$ cat src/rtl/uart_pkg.sv
// Shared types and constants for the parametrised UART receiver.
package uart_pkg;
    typedef enum logic [2:0] {
        S_IDLE,
        S_START,
        S_DATA,
        S_PARITY,
        S_STOP
    } rx_state_e;

    localparam logic PAR_EVEN     = 1'b0;
    localparam logic PAR_ODD      = 1'b1;
    localparam int   MIN_PRESCALE = 4;

    function automatic logic maj3(input logic a, input logic b, input logic c);
        return (a & b) | (a & c) | (b & c);
    endfunction
endpackage

$ cat src/rtl/uart_rx_sampler.sv
// Per-bit tick timer with prescale normalisation and 3-sample majority vote.
module uart_rx_sampler
    import uart_pkg::*;
#(
    parameter int PRESC_WIDTH = 6
) (
    input  logic                   clk,
    input  logic                   rst_n,
    input  logic                   i_start,
    input  logic                   i_run,
    input  logic                   i_rx,
    input  logic [PRESC_WIDTH-1:0] i_prescale,
    output logic                   bit_done,
    output logic                   bit_val
);
    localparam logic [PRESC_WIDTH-1:0] P_MIN = PRESC_WIDTH'(MIN_PRESCALE);

    logic [PRESC_WIDTH-1:0] w_p_even;
    logic [PRESC_WIDTH-1:0] w_p;
    logic [PRESC_WIDTH-1:0] w_half;
    logic [PRESC_WIDTH-1:0] r_rem;
    logic                   r_s0;
    logic                   r_s1;
    logic                   r_s2;
    logic                   w_s2;

    assign w_p_even = i_prescale & ~PRESC_WIDTH'(1);
    assign w_p      = (w_p_even < P_MIN) ? P_MIN : w_p_even;
    assign w_half   = w_p >> 1;

    // Down-counter holds ticks remaining in the bit; the detection cycle is tick 0.
    always_ff @(posedge clk or negedge rst_n) begin
        if (!rst_n) begin
            r_rem <= '0;
            r_s0  <= 1'b1;
            r_s1  <= 1'b1;
            r_s2  <= 1'b1;
        end else if (i_start) begin
            r_rem <= w_p - PRESC_WIDTH'(2);
        end else if (i_run) begin
            r_rem <= (r_rem == '0) ? w_p - PRESC_WIDTH'(1) : r_rem - PRESC_WIDTH'(1);
            if (r_rem == w_half)                    r_s0 <= i_rx;
            if (r_rem == w_half - PRESC_WIDTH'(1))  r_s1 <= i_rx;
            if (r_rem == w_half - PRESC_WIDTH'(2))  r_s2 <= i_rx;
        end
    end

    // At P=4 the third sample lands on the last tick, so it bypasses its register.
    assign w_s2     = (r_rem == w_half - PRESC_WIDTH'(2)) ? i_rx : r_s2;
    assign bit_done = i_run && (r_rem == '0);
    assign bit_val  = maj3(r_s0, r_s1, w_s2);
endmodule

$ cat src/rtl/uart_rx_param.sv
// Parametrised UART receiver: frame FSM, shift register, parity/stop checks.
// state  | meaning
// IDLE   | line idle, waiting for a low level
// START  | validating start bit (voted 1 = glitch)
// DATA   | shifting in DATA_WIDTH bits, LSB first
// PARITY | checking parity bit against latched type
// STOP   | one or two stop bits, frame resolved on the last
module uart_rx_param
    import uart_pkg::*;
#(
    parameter int DATA_WIDTH  = 8,
    parameter int PRESC_WIDTH = 6
) (
    input  logic                   CLK,
    input  logic                   RST,
    input  logic                   RX_IN,
    input  logic [PRESC_WIDTH-1:0] Prescale,
    input  logic                   PAR_EN,
    input  logic                   PAR_TYP,
    input  logic                   STOP2,
    output logic [DATA_WIDTH-1:0]  P_DATA,
    output logic                   Data_Valid,
    output logic                   Par_Err,
    output logic                   Stp_Err,
    output logic                   Busy
);
    localparam int BCW = $clog2(DATA_WIDTH);

    rx_state_e              r_state;
    rx_state_e              w_next;
    logic [PRESC_WIDTH-1:0] r_presc;
    logic [PRESC_WIDTH-1:0] w_presc;
    logic                   r_par_en;
    logic                   r_par_typ;
    logic                   r_stop2;
    logic [BCW-1:0]         r_bit_cnt;
    logic                   r_stop_cnt;
    logic [DATA_WIDTH-1:0]  r_shift;
    logic                   r_par_bad;
    logic                   r_stp_bad;
    logic                   w_start;
    logic                   w_bit_done;
    logic                   w_bit_val;
    logic                   w_exp_par;
    logic                   w_frame_end;
    logic                   w_stp_bad;

    assign w_start = (r_state == S_IDLE) && !RX_IN;
    // The sampler must see the live prescale in the detection cycle, before it is latched.
    assign w_presc = w_start ? Prescale : r_presc;

    uart_rx_sampler #(.PRESC_WIDTH(PRESC_WIDTH)) u_sampler (
        .clk        (CLK),
        .rst_n      (RST),
        .i_start    (w_start),
        .i_run      (r_state != S_IDLE),
        .i_rx       (RX_IN),
        .i_prescale (w_presc),
        .bit_done   (w_bit_done),
        .bit_val    (w_bit_val)
    );

    assign w_exp_par   = (^r_shift) ^ (r_par_typ == PAR_ODD);
    assign w_frame_end = (r_state == S_STOP) && w_bit_done && (!r_stop2 || r_stop_cnt);
    assign w_stp_bad   = r_stp_bad | ~w_bit_val;

    always_ff @(posedge CLK or negedge RST) begin
        if (!RST) r_state <= S_IDLE;
        else      r_state <= w_next;
    end

    always_comb begin
        w_next = r_state;
        case (r_state)
            S_IDLE:   if (!RX_IN) w_next = S_START;
            S_START:  if (w_bit_done) w_next = w_bit_val ? S_IDLE : S_DATA;
            S_DATA:   if (w_bit_done && r_bit_cnt == BCW'(DATA_WIDTH - 1))
                          w_next = r_par_en ? S_PARITY : S_STOP;
            S_PARITY: if (w_bit_done) w_next = S_STOP;
            S_STOP:   if (w_frame_end) w_next = S_IDLE;
            default:  w_next = S_IDLE;
        endcase
    end

    always_ff @(posedge CLK or negedge RST) begin
        if (!RST) begin
            r_presc    <= '0;
            r_par_en   <= 1'b0;
            r_par_typ  <= 1'b0;
            r_stop2    <= 1'b0;
            r_bit_cnt  <= '0;
            r_stop_cnt <= 1'b0;
            r_shift    <= '0;
            r_par_bad  <= 1'b0;
            r_stp_bad  <= 1'b0;
            P_DATA     <= '0;
            Data_Valid <= 1'b0;
            Par_Err    <= 1'b0;
            Stp_Err    <= 1'b0;
            Busy       <= 1'b0;
        end else begin
            Data_Valid <= 1'b0;
            Par_Err    <= 1'b0;
            Stp_Err    <= 1'b0;
            Busy       <= (w_next != S_IDLE);
            if (w_start) begin
                r_presc    <= Prescale;
                r_par_en   <= PAR_EN;
                r_par_typ  <= PAR_TYP;
                r_stop2    <= STOP2;
                r_bit_cnt  <= '0;
                r_stop_cnt <= 1'b0;
                r_par_bad  <= 1'b0;
                r_stp_bad  <= 1'b0;
            end
            if (r_state == S_DATA && w_bit_done) begin
                r_shift   <= {w_bit_val, r_shift[DATA_WIDTH-1:1]};
                r_bit_cnt <= r_bit_cnt + BCW'(1);
            end
            if (r_state == S_PARITY && w_bit_done)
                r_par_bad <= (w_bit_val != w_exp_par);
            if (r_state == S_STOP && w_bit_done) begin
                r_stop_cnt <= 1'b1;
                r_stp_bad  <= w_stp_bad;
            end
            if (w_frame_end) begin
                Par_Err <= r_par_bad;
                Stp_Err <= w_stp_bad;
                if (!r_par_bad && !w_stp_bad) begin
                    P_DATA     <= r_shift;
                    Data_Valid <= 1'b1;
                end
            end
        end
    end
endmodule

$ cat config.mk
export PLATFORM = ihp-sg13g2
export DESIGN_NAME = uart_rx_param
export DESIGN_NICKNAME = d
export VERILOG_FILES = /design/src/rtl/uart_pkg.sv /design/src/rtl/uart_rx_sampler.sv /design/src/rtl/uart_rx_param.sv
export SDC_FILE = /design/constraint.sdc
export NUM_CORES = 1
export LEC_CHECK = 0
export BUFFER_PORTS_ARGS = -buffer_cell sg13g2_buf_2
export CAP_MARGIN = 5
export CORE_ASPECT_RATIO = 1.4
export CORE_MARGIN = 20
export CORE_UTILIZATION = 55
export DETAILED_ROUTE_END_ITERATION = 10
export GPL_TIMING_DRIVEN = 0
export PLACE_DENSITY = 0.76
export SETUP_SLACK_MARGIN = 0.3
export SLEW_MARGIN = 20
export SYNTH_ARGS = -nofsm -noshare
export SYNTH_HDL_FRONTEND = slang
export SYNTH_SLANG_ARGS = --single-unit
export TNS_END_PERCENT = 5
$ cat constraint.sdc
create_clock -name CLK -period 2.75 [get_ports CLK]
set_clock_uncertainty 0.15 [all_clocks]
set_input_delay 0.275 -clock CLK [delete_from_list [all_inputs] [get_ports CLK]]
set_output_delay 0.275 -clock CLK [all_outputs]
set_load 0.05 [all_outputs]
==> results by group <==
Logic synthesis
  • Synth Cell Area: 5110 µm²
  • Synth warnings: 1
  • Post-synthesis sequential area ratio: 44.1%
  • Cells after Synth: 306
  • Number of synthesized register bits: 46
  • Synth cell types: 32
  • Synth area leaders: dfrbpq_1 44%, mux2_1 10%, o21ai_1 5.1%
  • Synth top area share: 44.1%
  • Cell taking the most area after synthesis: dfrbpq_1
  • Syn nets: 318
  • Mapped Avg Cell Area: 16.7 µm²

Global route
  • GR Overflow Total: 0
  • First-pass GRT wire length: 14700 µm
  • Initial antenna violation count: 0
  • Gr usage total: 7.12%
  • Largest net degree at the start of global routing: 9
  • Vias in the first global route: 2274

Pwr
  • Pwr/cell area: 440 nW/µm²
  • Peak supply drop: 6.86 mV
  • Leakage: 0.223 µW
  • Tot Pwr: 2550 µW

CTS
  • Hold-fix buffers, CTS: 0
  • CTS Buf Count: 9
  • H-tree levels: 3
  • CTS tree: built
  • Worst-Skew Late Latency: 0.23 ns
  • Clock tree buffer depth: 2
  • Clock slew at reported path FFs: 0.04 ns
  • CTS sink cnt: 46
  • Root Buffer Master: buf_4

Die
  • Full die area: 18700 µm²
  • I/O Pins: 24
  • Core area: 8890 µm²
  • Rows: 29
  • N_taps: 0
  • Die Y: 154 µm
  • Die Width: 121 µm
  • Initial Util: 57.5%

Route
  • Iteration-0 DRC Markers: 253
  • Remaining DRCs: 0
  • Via/cell ratio: 6.82
  • DR vias: 2556
  • Post-DRT Antenna Nets: 0
  • WL final: 9710 µm
  • DRT Pass-1 Iters: 4
  • Wire length per cell: 25.9 µm

Layout
  • Util after Layout: 65.1%
  • Nets@finish: 387
  • Footprint of the multi-input gates: 2610 µm²
  • Ant. Diodes: 0
  • Post-Layout Inst Area: 5790 µm²
  • Share of layout cells above drive strength 1: 14.7%
  • Synth-to-layout area growth: 13.3%
  • Final non-filler cell total: 375
  • FF/Latch Area: 2250 µm²
  • FILL cells: 460

Job
  • Max_cap viols: 0

STA
  • Worst slew pin tran: 0.485 ns
  • RSZ-0062 raised after global routing: no
  • Final hold violations: 0
  • PnR worst setup slack: 0.453 ns
  • Peak Freq: 0.435 GHz
  • Max-fanout violation count: 0
  • Number of setup violations in the final report: 0
  • Final Max Tran Viols: 0
  • Post-layout min period: 2.30 ns
  • Relative slew slack: 80.7%
  • Final Cycle Share: 83.5%

Critical path
  • Reg2Reg Depth: 14
  • Worst Setup Path Type: register to register
  • Reg-to-reg endpoint: P_DATA[3]
  • CP endpoint: P_DATA[3]
  • Crit path launch: r_state[2]
  • Worst R2R Start: r_state[2]
  • Critical path endpoint category: register
  • R2R Setup Slk: 0.45 ns
  • CP Max Fanout: 8
  • Setup crit start kind: register
  • WP data required: 2.71 ns
  • Worst path arrival time: 2.25 ns

Place
  • # port buffers: 22
  • Pre-CTS setup slack: -0.160 ns
  • Routability cong.: 0.490
  • Dpl cells: 349
  • DP HPWL: 7490 µm
  • Area after DPL: 5460 µm²

Min path
  • HP Start: PAR_EN
  • Min-delay worst type: input port to register

Run status
  • Outcome: completed
-- cells by family (layout without fill, tap and decap cells) --
family / count (synthesis) / in the layout / share of synthesized area, %
AND/OR/NAND/NOR: 115 / 115 / 21.1
AO/OA/AOI/OAI: 60 / 60 / 11.8
flip-flops: 46 / 46 / 44.1
buffers and inverters: 33 / 102 / 5.18
multiplexers: 32 / 32 / 12.2
XOR/XNOR: 20 / 20 / 5.68
-- area by class of cell --
| type | instances | share of cell area (%) |
|---|---|---|
| Sequential cell | 46 | 38.9 |
| Multi-Input combinational cell | 227 | 45.0 |
| Clock inverter | 2 | 0.188 |
| Buffer | 14 | 2.79 |
| Clock buffer | 9 | 2.25 |
| Timing Repair Buffer | 58 | 9.05 |
| Inverter | 19 | 1.79 |
-- Yosys cell counts --
cell,n
nand3_1,9
mux2_2,1
o21ai_1,29
a221oi_1,6
mux2_1,29
buf_8,3
nor2_1,18
nand2_1,25
and2_1,3
nor4_1,3
and3_1,2
buf_4,1
nor3_1,15
or4_1,2
a21o_1,4
nand2b_1,11
or2_1,3
dfrbpq_1,46
buf_2,2
inv_1,19
mux4_1,2
a22oi_1,4
xor2_1,7
or3_1,9
xnor2_1,13
nand3b_1,3
nor2b_1,5
nor4_2,3
a21oi_2,1
a21oi_1,16
buf_1,8
nand4_1,4
-- flip-flops by register name, indices dropped and copies added, names as in the netlist --
register and flops:
r_par_typ 1, Par_Err 1, u_sampler.r_s1 1, Data_Valid 1, P_DATA 8, u_sampler.r_rem 6
r_bit_cnt 3, r_stp_bad 1, r_stop_cnt 1, r_presc 5, r_par_bad 1, r_par_en 1
r_stop2 1, u_sampler.r_s2 1, r_state 3, r_shift 8, Busy 1, u_sampler.r_s0 1
Stp_Err 1
-- what timing repair did --
action                     CTS  global route
setup endpoints to repair   12             7
pin swaps                    5             7
resized for setup            3            11
cloned                       0             0
setup buffers                4            11
-- cells in the final DEF (no fill, tap or decap), types with 13 or more instances in the layout --
cell | netlist | layout
xnor2_1 | 13 | 13
nand2_1 | 25 | 25
nor3_1 | 15 | 15
o21ai_1 | 29 | 29
a21oi_1 | 16 | 16
buf_2 | 2 | 29
mux2_1 | 29 | 27
dfrbpq_1 | 46 | 46
inv_1 | 19 | 21
buf_4 | 1 | 13
buf_1 | 8 | 34
nor2_1 | 18 | 18
-- metrics by stage --
step	hold WS (ns)	TNS, ns
global route	0.0679	0
global placement	0.125	0
CTS	0.0584	0
finish	0.0661	0
detailed placement	0.126	-1.07
floorplan	0.113	0
-- power by group --
part,switching [µW],internal [µW]
Sequential,105,1150
Combinational,566,466
Clock,143,122
Total,814,1740
-- how the worst min path moves through the flow --
stage,endpoint,slack [ns],depth (start not counted)
final,r_par_en,0.07,3
after global routing,r_par_en,0.07,3
after CTS,r_par_en,0.06,3
after detailed placement,r_stp_bad,0.13,2
after global placement,r_stp_bad,0.13,2
after floorplan,r_stp_bad,0.11,2
-- routing by layer --
metal / global-route usage, % / vias up / wire length [µm]
Metal1: - / 1255 / -
Metal2: 20.3 / 1142 / 5170
Metal3: 9.05 / 159 / 3520
Metal4: 0.323 / 0 / 1020
Metal5: 0 / - / 0
-- worst max-delay path, stage by stage, from the launching register on --
cell and delay (ns):
dfrbpq_1 0.19, buf_8 0.09, nor4_2 0.13, buf_2 0.16
mux2_1 0.18, buf_4 0.08, buf_2 0.11, or3_1 0.21
a22oi_1 0.14, nand2b_1 0.12, a22oi_1 0.09, nor4_2 0.19
buf_8 0.11, buf_8 0.08, mux2_1 0.16
Note: power is estimated with default switching activity, not from simulation.
